**config.mk**
```make
export PLATFORM = ihp-sg13g2
export DESIGN_NAME = hazard_ctrl
export DESIGN_NICKNAME = d
export VERILOG_FILES = /design/src/rtl/pipe_pkg.sv /design/src/rtl/stall_counter.sv /design/src/rtl/hazard_ctrl.sv
export SDC_FILE = /design/constraint.sdc
export NUM_CORES = 1
export LEC_CHECK = 0
export BUFFER_PORTS_ARGS = -buffer_cell sg13g2_buf_2
export CORE_AREA = 17 17 80 83
export DETAILED_ROUTE_END_ITERATION = 16
export DIE_AREA = 0 0 97 100
export GPL_TIMING_DRIVEN = 0
export PLACE_DENSITY_LB_ADDON = 0.12
export SLEW_MARGIN = 20
export SYNTH_ARGS = -nofsm -noshare
export SYNTH_HDL_FRONTEND = slang
export SYNTH_HIERARCHICAL = 1
export SYNTH_SLANG_ARGS = --single-unit
```
**constraint.sdc**
```tcl
create_clock -name clk -period 1.1 [get_ports clk]
set_input_delay 0.11 -clock clk [delete_from_list [all_inputs] [get_ports clk]]
set_output_delay 0.11 -clock clk [all_outputs]
set_load 0.01 [all_outputs]
```
**src/rtl/pipe_pkg.sv**
```systemverilog
// Shared types for the pipeline hazard controller: state encodings,
// counter width and the load-use compare.
package pipe_pkg;

    typedef enum logic [1:0] {
        ST_RUN     = 2'd0,
        ST_LDSTALL = 2'd1,
        ST_MEMWAIT = 2'd3
    } state_e;

    localparam int unsigned REG_W = 3;
    localparam int unsigned CNT_W = 2;

    // True when the instruction in decode reads a register that the load
    // sitting at the decode/ALU buffer output has not yet produced.
    function automatic logic load_use_hazard(
        input logic             ex_mem_read,
        input logic [REG_W-1:0] rdst,
        input logic [REG_W-1:0] rsrc1,
        input logic [REG_W-1:0] rsrc2,
        input logic             use1,
        input logic             use2
    );
        return ex_mem_read && ((use1 && (rsrc1 == rdst)) || (use2 && (rsrc2 == rdst)));
    endfunction

endpackage

```
**src/rtl/stall_counter.sv**
```systemverilog
// 2-bit down-counter shared by the load-use stall and memory freeze waits.
// Load wins over decrement; decrement saturates at zero.
module stall_counter
    import pipe_pkg::*;
(
    input  logic             clk,
    input  logic             rst,
    input  logic             i_load,
    input  logic [CNT_W-1:0] i_load_val,
    input  logic             i_dec,
    output logic             o_last,
    output logic             o_zero
);

    logic [CNT_W-1:0] count_q;
    logic [CNT_W-1:0] count_d;

    always_comb begin
        count_d = count_q;
        if (i_load) begin
            count_d = i_load_val;
        end else if (i_dec && (count_q != '0)) begin
            count_d = count_q - 1'b1;
        end
    end

    always_ff @(posedge clk) begin
        if (rst) begin
            count_q <= '0;
        end else begin
            count_q <= count_d;
        end
    end

    assign o_zero = (count_q == '0);
    assign o_last = (count_q == CNT_W'(1));

endmodule

```
**src/rtl/hazard_ctrl.sv**
```systemverilog
// Pipeline hazard controller: load-use bubbles, taken-branch flushes and
// multi-word memory freezes, all decided combinationally in the same cycle.
module hazard_ctrl
    import pipe_pkg::*;
#(
    parameter int unsigned LU_STALL  = 1,
    parameter int unsigned MEM_EXTRA = 1
) (
    input  logic             clk,
    input  logic             rst,
    input  logic [REG_W-1:0] i_dec_rsrc1,
    input  logic [REG_W-1:0] i_dec_rsrc2,
    input  logic             i_dec_use1,
    input  logic             i_dec_use2,
    input  logic [REG_W-1:0] i_ex_rdst,
    input  logic             i_ex_mem_read,
    input  logic             i_br_taken,
    input  logic             i_mem_multi,
    output logic             o_pc_hold,
    output logic             o_fd_en,
    output logic             o_da_en,
    output logic             o_am_en,
    output logic             o_fd_flush,
    output logic             o_da_flush,
    output logic [1:0]       o_state
);

    state_e           state_q;
    state_e           state_d;
    logic             hazard;
    logic             cnt_load;
    logic [CNT_W-1:0] cnt_load_val;
    logic             cnt_dec;
    logic             cnt_last;
    logic             cnt_zero;

    assign hazard = load_use_hazard(i_ex_mem_read, i_ex_rdst, i_dec_rsrc1,
                                    i_dec_rsrc2, i_dec_use1, i_dec_use2);

    stall_counter u_cnt (
        .clk        (clk),
        .rst        (rst),
        .i_load     (cnt_load),
        .i_load_val (cnt_load_val),
        .i_dec      (cnt_dec),
        .o_last     (cnt_last),
        .o_zero     (cnt_zero)
    );

    always_ff @(posedge clk) begin
        if (rst) begin
            state_q <= ST_RUN;
        end else begin
            state_q <= state_d;
        end
    end

    always_comb begin
        state_d      = state_q;
        cnt_load     = 1'b0;
        cnt_load_val = '0;
        cnt_dec      = 1'b0;
        o_pc_hold    = 1'b0;
        o_fd_en      = 1'b1;
        o_da_en      = 1'b1;
        o_am_en      = 1'b1;
        o_fd_flush   = 1'b0;
        o_da_flush   = 1'b0;

        case (state_q)
            ST_RUN, ST_LDSTALL: begin
                if (i_mem_multi) begin
                    o_pc_hold    = 1'b1;
                    o_fd_en      = 1'b0;
                    o_da_en      = 1'b0;
                    o_am_en      = 1'b0;
                    state_d      = ST_MEMWAIT;
                    cnt_load     = 1'b1;
                    cnt_load_val = CNT_W'(MEM_EXTRA);
                end else if (i_br_taken) begin
                    o_fd_flush = 1'b1;
                    o_da_flush = 1'b1;
                    state_d    = ST_RUN;
                end else if ((state_q == ST_LDSTALL) || hazard) begin
                    o_pc_hold  = 1'b1;
                    o_fd_en    = 1'b0;
                    o_da_flush = 1'b1;
                    if (state_q == ST_RUN) begin
                        // The detecting cycle is itself the first bubble.
                        if (LU_STALL > 1) begin
                            state_d      = ST_LDSTALL;
                            cnt_load     = 1'b1;
                            cnt_load_val = CNT_W'(LU_STALL - 1);
                        end
                    end else begin
                        cnt_dec = 1'b1;
                        if (cnt_last || cnt_zero) begin
                            state_d = ST_RUN;
                        end
                    end
                end
            end
            ST_MEMWAIT: begin
                o_pc_hold = 1'b1;
                o_fd_en   = 1'b0;
                o_da_en   = 1'b0;
                o_am_en   = 1'b0;
                cnt_dec   = 1'b1;
                if (cnt_last || cnt_zero) begin
                    state_d = ST_RUN;
                end
            end
            default: begin
                state_d = ST_RUN;
            end
        endcase

        // Reset flushes the resetless pipeline buffers.
        if (rst) begin
            state_d    = ST_RUN;
            cnt_load   = 1'b0;
            cnt_dec    = 1'b0;
            o_pc_hold  = 1'b0;
            o_fd_en    = 1'b1;
            o_da_en    = 1'b1;
            o_am_en    = 1'b1;
            o_fd_flush = 1'b1;
            o_da_flush = 1'b1;
        end
    end

    assign o_state = rst ? 2'(ST_RUN) : state_q;

endmodule

```
==> impl_metrics.toml, run 1 <==
[status]
outcome = "finished clean"

[synth]
yosys_warnings = 4
synth_cell_types = 22
synth.top_cell.area_share_pct = 28.7
ys_top_cells_by_area = "dfrbpq_1 29%, xnor2_1 13%, a21oi_1 9.3%"
post-synth-top-area-cell = "dfrbpq_1"
ys_ff_latch = 4
synth_area_um2 = 682
ys_seq_area_share_pct = 28.7
avgSynthCellArea_um2 = 12.4
synthCells = 55

[floorplan]
tapCellCount = 0
start_util_pct = 18.1
die-area_mm2 = 0.00970
core_mm2 = 0.00377
num_rows = 16
die_w_um = 97
die_h_um = 100
ios = 24

[routing]
drt_iter0_markers = 21
dr_wl_metal4_um = 4
viasPerCell = 5.00
drc = 0
drt_first_pass_iters = 2
num_vias = 415
wl_metal3_um = 848
ant_nets = 0
wirelength_um = 1660
wirelength_metal2_um = 806
wire_per_inst_um = 20.0

[pwr]
ir_drop_mv = 3.51
power_frac_clock_pct = 22.8
p_sw_mw = 0.0877
seqPwrFrac_pct = 53.7
powerDensity_mw_per_mm2 = 422
power_frac_comb_pct = 23.5
netSwitchingFraction_pct = 22.1
leakagePower_nw = 178
p_int_mw = 0.309

[cts]
cts_hold_buf = 0
clkTransAtPathRegs_ps = 30
insertion_delay_ps = 140
cts_resized = 0
postCtsSetupBuffers = 0
cts.sinks = 4
cts_buffers = 3
cts.root.buffer_cell = "buf_2"
cts_tree = "built"
htreeDepth = 1
clockBufferDepth = 2

[timing]
fmax_mhz = 1020
rsz0062_at_grt = "false"
fin_crit_sh_pct = 89.1
worst_pin_slew_ps = 203
final_max_slew_viol_count = 0
setup_slack_ps = 120
finalHoldViolCount = 0
relSlewSlack_pct = 91.9
fin_crit_ps = 980
clock-skew-final_ps = 1.86
final.setup.tns_ps = 0
finalSetupViolCount = 0
drv_fanout = 0

[worst_setup_path]
cp-end-kind = "output port"
crit_type = "reg -> out"
critPathRequiredTime_ps = 990
crit_fanout = 7
cp.arrival_ps = 870
startpoint_type = "flop"

[final_layout]
num-nets-final = 101
n_antenna_cell = 0
post-route-util_pct = 24.9
areaGrowthSynthToFinish_pct = 37.8
drive_above_1_share_pct = 37.3

[global_route]
grt_pass1_vias = 441
track_usage_pct = 2.57
antenna_found_initial = 0
grt_pass1_wl_um = 2570
grt_max_degree = 9
overflow = 0

[placement]
gp_congestion = 0.462
dp_slack_ps = 139
io_buffers = 23
dpl.hpwl_um = 1450

[flow_run]
maxCapViolCount = 0

[hold_path]
hp-class = "in -> reg"
Yosys cell counts:
library cell,number
tielo,1
a21o_2,1
o21ai_1,2
a21o_1,2
dfrbpq_1,4
a22oi_1,1
xnor2_1,6
tiehi,2
nand2b_1,3
nand2_1,2
or2_1,1
nor3_2,1
nor3_1,1
nor2_2,1
inv_1,7
a21oi_1,7
nand4_1,2
nand3b_1,1
nor2b_1,3
nor2_1,5
buf_1,1
a221oi_1,1
through the flow:
| step | area [um2] | hold slack (ps) | cells | power, mW |
|---|---|---|---|---|
| 3_5_place_dp | 905 | 303 | 80 | 0.308 |
| 6_report | 940 | 155 | 83 | 0.397 |
| 3_3_place_gp | 905 | 306 | 80 | 0.308 |
| 4_1_cts | 933 | 154 | 83 | 0.399 |
| 2_1_floorplan | 697 | 163 | 57 | 0.262 |
| 5_1_grt | 940 | 155 | 83 | 0.426 |
routing by layer:
metal	global-route usage, %	share of wire [%]
Metal2	6.23	49
Metal3	4.33	51
Metal4	0	0.24
Metal5	0	0
critical path: stages, from the launching register on:
cell,delay [ps]
dfrbpq_2,220
nor2_2,60
a21o_2,160
nor3_2,90
a21o_1,120
buf_2,80
logic make-up after synthesis:
family	count (synthesis)	share of synthesized area [%]
flops	4	28.7
buf+inv	8	6.65
compound gates	14	21.5
simple gates	20	27.1
xor+xnor	6	12.8
other cells	3	3.19
path summary, 6_finish.rpt:
kind                                        from  slack [ps]                to  cells past startpoint
worst max-delay path                  state_q[1]         120         o_pc_hold                      5
worst min-delay path                         rst         160        state_q[0]                      2
worst max register to register        state_q[1]         210  u_cnt/count_q[0]                      4
worst min register to register  u_cnt/count_q[1]         340  u_cnt/count_q[0]                      2
power by group through the flow:
stage,Combinational (mW),Clock (mW),Sequential (mW)
5_1_grt,0.105,0.108,0.213
3_5_place_dp,0.0938,0,0.214
3_3_place_gp,0.0937,0,0.215
4_1_cts,0.0941,0.0931,0.212
2_1_floorplan,0.0490,0,0.213
6_report,0.0932,0.0907,0.213
cells in the final DEF, fill, tap and decap left out:
cell / count
a21o_1: 2
a21o_2: 1
a21oi_1: 7
a221oi_1: 1
a22oi_1: 1
buf_1: 1
buf_2: 26
dfrbpq_1: 3
dfrbpq_2: 1
inv_1: 7
nand2_1: 2
nand2b_1: 2
nand2b_2: 1
nand3b_1: 1
nand4_1: 2
nor2_1: 5
nor2_2: 1
nor2b_1: 3
nor3_1: 1
nor3_2: 1
o21ai_1: 2
or2_1: 1
tiehi: 4
tielo: 1
xnor2_1: 6
flip-flops by register name, indices dropped and copies added, names as in the netlist:
signal,cells
u_cnt/count_q,2
state_q,2
layout make-up:
class	instances	area, um2
fill	282	2830
multi-input combinational	40	425
timing repair buffer	23	209
sequential	4	198
inverter	7	38.1
tie	5	36.3
clock buffer	3	27.2
buffer	1	7.26
Note: power is estimated with default switching activity, not from simulation.
==> run 2, diff against run 1 <==
--- a/config.mk
+++ b/config.mk
@@ -5,6 +5,7 @@
 export SDC_FILE = /design/constraint.sdc
 export NUM_CORES = 1
 export LEC_CHECK = 0
+export ABC_CLOCK_PERIOD_IN_PS = 1200
 export BUFFER_PORTS_ARGS = -buffer_cell sg13g2_buf_2
 export CORE_AREA = 17 17 80 83
 export DETAILED_ROUTE_END_ITERATION = 16
==> constraint.sdc (replaced) <==
create_clock -name clk -period 1.2 [get_ports clk]
set_input_delay 0.12 -clock clk [delete_from_list [all_inputs] [get_ports clk]]
set_output_delay 0.12 -clock clk [all_outputs]
set_load 0.01 [all_outputs]
==> run 2 against run 1 <==
  * Global-route usage unchanged
  * Clock skew about the same
  * Final area shrank 0.77%
  * Worst setup slack improved by 35 ps
  * Count of clock-buffer cells in the layout did not move
  * Clock power fell by 8.4%
  * First-iteration DRC count rose by 9.5%
  * Sequential share of layout area barely moved
  * Sequential power shrank 8%
  * Power fell by 8.7%
  * Worst hold slack better by 8.5 ps
  * Core utilization decreased by 0.19 points
==> impl_metrics.toml, run 2 (synthesis results as in run 1) <==
[status]
outcome = "finished clean"

[floorplan]
tapCellCount = 0
core_mm2 = 0.00377
ios = 24
num_rows = 16
die-area_mm2 = 0.00970
die_w_um = 97
start_util_pct = 18.1
die_h_um = 100

[final_layout]
instances_no_fill = 83
reg.largest.list = "state_q: 2 flops, u_cnt/count_q: 2 flops"
areaGrowthSynthToFinish_pct = 36.7
fill_cells = 284
num-nets-final = 101
post-route-util_pct = 24.7
n_antenna_cell = 0
final_cell_mix = "26 x buf_2, 7 x inv_1, 7 x a21oi_1"
final_common_cell = "buf_2"
drive_above_1_share_pct = 34.9

[worst_setup_path]
critPathRequiredTime_ps = 1080
crit_fanout = 7
worst_r2r_path_depth = 4
cp.arrival_ps = 920
cp-end-kind = "output port"
crit_type = "reg -> out"
rr_startpoint = "state_q[1]"
timing.rr.end = "u_cnt/count_q[0]"
startpoint_type = "flop"
r2r_setup_slack_ps = 240

[placement]
dp.cells = 80
dpl.hpwl_um = 1450
gp_congestion = 0.462
io_buffers = 23

[routing]
viasPerCell = 5.00
ant_nets = 0
wl_metal3_um = 847
drt_iter0_markers = 23
drc = 0
wirelength_metal2_um = 798
wirelength_um = 1650
num_vias = 415
drt_first_pass_iters = 2
wire_per_inst_um = 19.9
dr_wl_metal4_um = 4

[pwr]
p_total_mw = 0.362
ir_drop_mv = 3.22
powerDensity_mw_per_mm2 = 388
leakagePower_nw = 178

[hold_path]
hold_path_end = "state_q[0]"
hp-class = "in -> reg"
min-delay-start = "rst"
hold_depth = 2

[timing]
drv_fanout = 0
finalSetupViolCount = 0
rsz0062_at_grt = "false"
final_max_slew_viol_count = 0
fin_crit_sh_pct = 87.1
fmax_mhz = 957
worst_pin_slew_ps = 207
finalHoldViolCount = 0
clock-skew-final_ps = 1.94
fin_crit_ps = 1040
relSlewSlack_pct = 91.8
hold_ws_ps = 164
final.setup.tns_ps = 0

[cts]
clkTransAtPathRegs_ps = 30
htreeDepth = 1
postCtsSetupBuffers = 0
cts.root.buffer_cell = "buf_2"
cts_buffers = 3
cts_tree = "built"
clockBufferDepth = 2
cts_resized = 0
insertion_delay_ps = 140
cts.sinks = 4
cts_hold_buf = 0

[global_route]
grt_pass1_wl_um = 2570
overflow = 0
antenna_found_initial = 0
grt_max_degree = 9
track_usage_pct = 2.57
grt_pass1_vias = 441

[flow_run]
maxCapViolCount = 0
-- run 2: worst max-delay path: stages, from the launching register on --
cell and delay (ps):
dfrbpq_1 250, nor2_2 80, a21o_2 170, nor3_2 90, a21o_1 120, buf_2 80
-- run 2: report_power, final --
group / switching (mW) / internal, mW
sequential: 0.00528 / 0.189
clock: 0.0342 / 0.0487
combinational: 0.0406 / 0.0439
total: 0.0802 / 0.282
-- run 2: metal layers --
layer	vias up	part of all wire [%]	track usage (%)
Metal1	234	-	-
Metal2	177	48	6.23
Metal3	4	51	4.33
Metal4	0	0.24	0
Metal5	-	0	0
-- run 2: metrics by stage --
step	setup WS [ps]	area (um2)
after floorplan	398	697
after global placement	218	905
after detailed placement	239	905
after CTS	142	933
after global routing	26.6	933
final	155	933
-- run 2: worst max path at each step --
stage,start,end,depth (start not counted)
floorplan,state_q[1],u_cnt/count_q[0],4
CTS,state_q[1],o_pc_hold,5
detailed placement,state_q[1],u_cnt/count_q[0],4
global placement,state_q[1],u_cnt/count_q[0],4
global route,state_q[1],o_da_en,6
finish,state_q[1],o_pc_hold,5
-- run 2: layout make-up --
type	count	area [um2]	area share (%)
clock buffers	3	27.2	2.92
flip-flops and latches	4	196	21.0
repair buffers	23	209	22.4
tie cells	5	36.3	3.89
multi-input cells	40	419	44.9
plain buffers	1	7.26	0.778
inverters	7	38.1	4.09
==> run 3, diff against run 2 <==
--- a/config.mk
+++ b/config.mk
@@ -5,6 +5,7 @@
 export SDC_FILE = /design/constraint.sdc
 export NUM_CORES = 1
 export LEC_CHECK = 0
+export ABC_AREA = 1
 export ABC_CLOCK_PERIOD_IN_PS = 1200
 export BUFFER_PORTS_ARGS = -buffer_cell sg13g2_buf_2
 export CORE_AREA = 17 17 80 83
==> run 3 against run 2 <==
  * Worst setup slack better by 140 ps
  * Register-to-register slack better by 60 ps
  * Critical path depth increased by 1
  * Clock skew fell by 1.2 ps
==> impl_metrics.toml, run 3 <==
[final_layout]
post-route-util_pct = 25.8
num-nets-final = 111
final_cell_mix = "26 x buf_2, 10 x nand2_1, 9 x inv_1, 9 x nor2_1"
final_common_cell = "buf_2"
n_antenna_cell = 0
drive_above_1_share_pct = 35.5
reg.largest.list = "state_q: 2 flops, u_cnt/count_q: 2 flops"
areaGrowthSynthToFinish_pct = 34.7

[floorplan]
start_util_pct = 19.1
die_w_um = 97
num_rows = 16
core_mm2 = 0.00377
die_h_um = 100
tapCellCount = 0
ios = 24
die-area_mm2 = 0.00970

[placement]
io_buffers = 23
gp_congestion = 0.442
dpl.hpwl_um = 1440

[routing]
drt_first_pass_iters = 2
wirelength_um = 1610
wire_per_inst_um = 17.3
drc = 0
ant_nets = 0
num_vias = 443
viasPerCell = 4.76
drt_iter0_markers = 12

[timing]
fin_crit_ps = 905
worst_pin_slew_ps = 262
final_max_slew_viol_count = 0
clock-skew-final_ps = 0.742
finalSetupViolCount = 0
relSlewSlack_pct = 89.6
rsz0062_at_grt = "false"
finalHoldViolCount = 0
fin_crit_sh_pct = 75.4
final.setup.tns_ps = 0
drv_fanout = 0
fmax_mhz = 1110

[cts]
cts_hold_buf = 0
clockBufferDepth = 2
htreeDepth = 1
cts_resized = 0
clkTransAtPathRegs_ps = 30
postCtsSetupBuffers = 0
cts.sinks = 4
cts.root.buffer_cell = "buf_2"
cts_tree = "built"
insertion_delay_ps = 130
cts_buffers = 3

[synth]
post-synth-top-area-cell = "dfrbpq_1"
synth_comb_area_leader = "simple AND/OR/NAND/NOR gates"
ys_seq_area_share_pct = 27.1
synth-main-ff-cell = "dfrbpq_1"
synthCells = 65
yosysMostFrequentCell = "nand2_1"
synth_cell_types = 21
synth_area_um2 = 722
synth.top_cell.area_share_pct = 27.1
avgSynthCellArea_um2 = 11.1
synth_compound_area_share_pct = 15.1
synth_mux_area_share_pct = 0
ys_top_cells_by_area = "dfrbpq_1 27%, xor2_1 12%, nand2_1 10%"
ys_ff_latch = 4
synthTopCellsByCount = "10 x nand2_1, 9 x inv_1, 9 x nor2_1"
yosys_warnings = 4
yosys.area_share.simple_pct = 31.4
synth_xor_xnor_area_share_pct = 12.1

[flow_run]
maxCapViolCount = 0

[worst_setup_path]
cp_top_family = "flip-flops"
cp_cell_sequence = "nor2_2 -> inv_1 -> o21ai_1 -> a21oi_2 -> inv_2 -> buf_2"
startpoint_type = "flop"
slowest_stage = "dfrbpq_1"
cp.arrival_ps = 780
crit_fanout = 5
cp-end-kind = "output port"
crit_type = "reg -> out"
worstPathBufferInverterCount = 3
critPathRequiredTime_ps = 1080
slowest_delay_ps = 220

[global_route]
grt_pass1_vias = 458
grt_pass1_wl_um = 2480
track_usage_pct = 2.52
grt_max_degree = 9
antenna_found_initial = 0
overflow = 0

[pwr]
powerDensity_mw_per_mm2 = 377
leakagePower_nw = 173
ir_drop_mv = 3.04

[status]
outcome = "finished clean"

[hold_path]
hp-class = "in -> reg"
run 3: cell types whose count changed after synthesis, moves of 2 or more:
| cell | delta |
|---|---|
| xor2_1 | +6 |
| inv_1 | +2 |
| nor2_1 | +4 |
| inv_2 | +2 |
| xnor2_1 | -6 |
| nand4_1 | -2 |
| nand2_1 | +8 |
| nand2b_1 | -2 |
run 3: logic make-up (layout without fill, tap and decap cells):
logic type | after synthesis | in the layout
AND/OR/NAND/NOR | 28 | 28
buffers and inverters | 13 | 39
AO/OA/AOI/OAI | 11 | 11
XOR/XNOR | 6 | 6
flip-flops | 4 | 4
other | 3 | 5
run 3: layout make-up:
cell class	count	area, um2
fillers	301	2800
clock buffers	3	27.2
tie cells	5	36.3
inverters	12	74.4
multi-input cells	45	423
repair buffers	23	209
flip-flops and latches	4	196
plain buffers	1	7.26
run 3: where the power goes:
part           total, mW  switching (mW)  internal, mW
clock network     0.0799          0.0311        0.0487
registers          0.196         0.00545         0.190
logic             0.0908          0.0463        0.0445
run 3: worst register-to-register path: stages (launching register included):
cell and delay [ps]:
dfrbpq_1 240, nor2_2 80, nor4_1 250, nand3_1 130, a21oi_1 90
run 3: layer usage:
layer   GRT usage [%]  wire [um]  vias to the layer above
Metal3           4.67        831                        4
Metal2           5.49        760                      190
Metal5              0          0                        -
Metal1              -          -                      249
Metal4              0         19                        0
run 3: final timing paths:
path / start / to / slack [ps] / cells after the start
worst max-delay path: state_q[1] / o_fd_en / 300 / 6
worst min-delay path: rst / state_q[0] / 170 / 2
worst max register to register: state_q[1] / u_cnt/count_q[0] / 300 / 4
worst min register to register: u_cnt/count_q[1] / u_cnt/count_q[1] / 330 / 2
run 3: through the flow:
step	power (mW)	hold slack (ps)	worst slack, ps	cells	area, um2
after floorplan	0.247	173	415	67	737
after global placement	0.290	315	313	90	945
after detailed placement	0.290	311	303	90	945
after CTS	0.372	169	276	93	973
after global routing	0.390	178	200	93	973
final	0.367	165	295	93	973
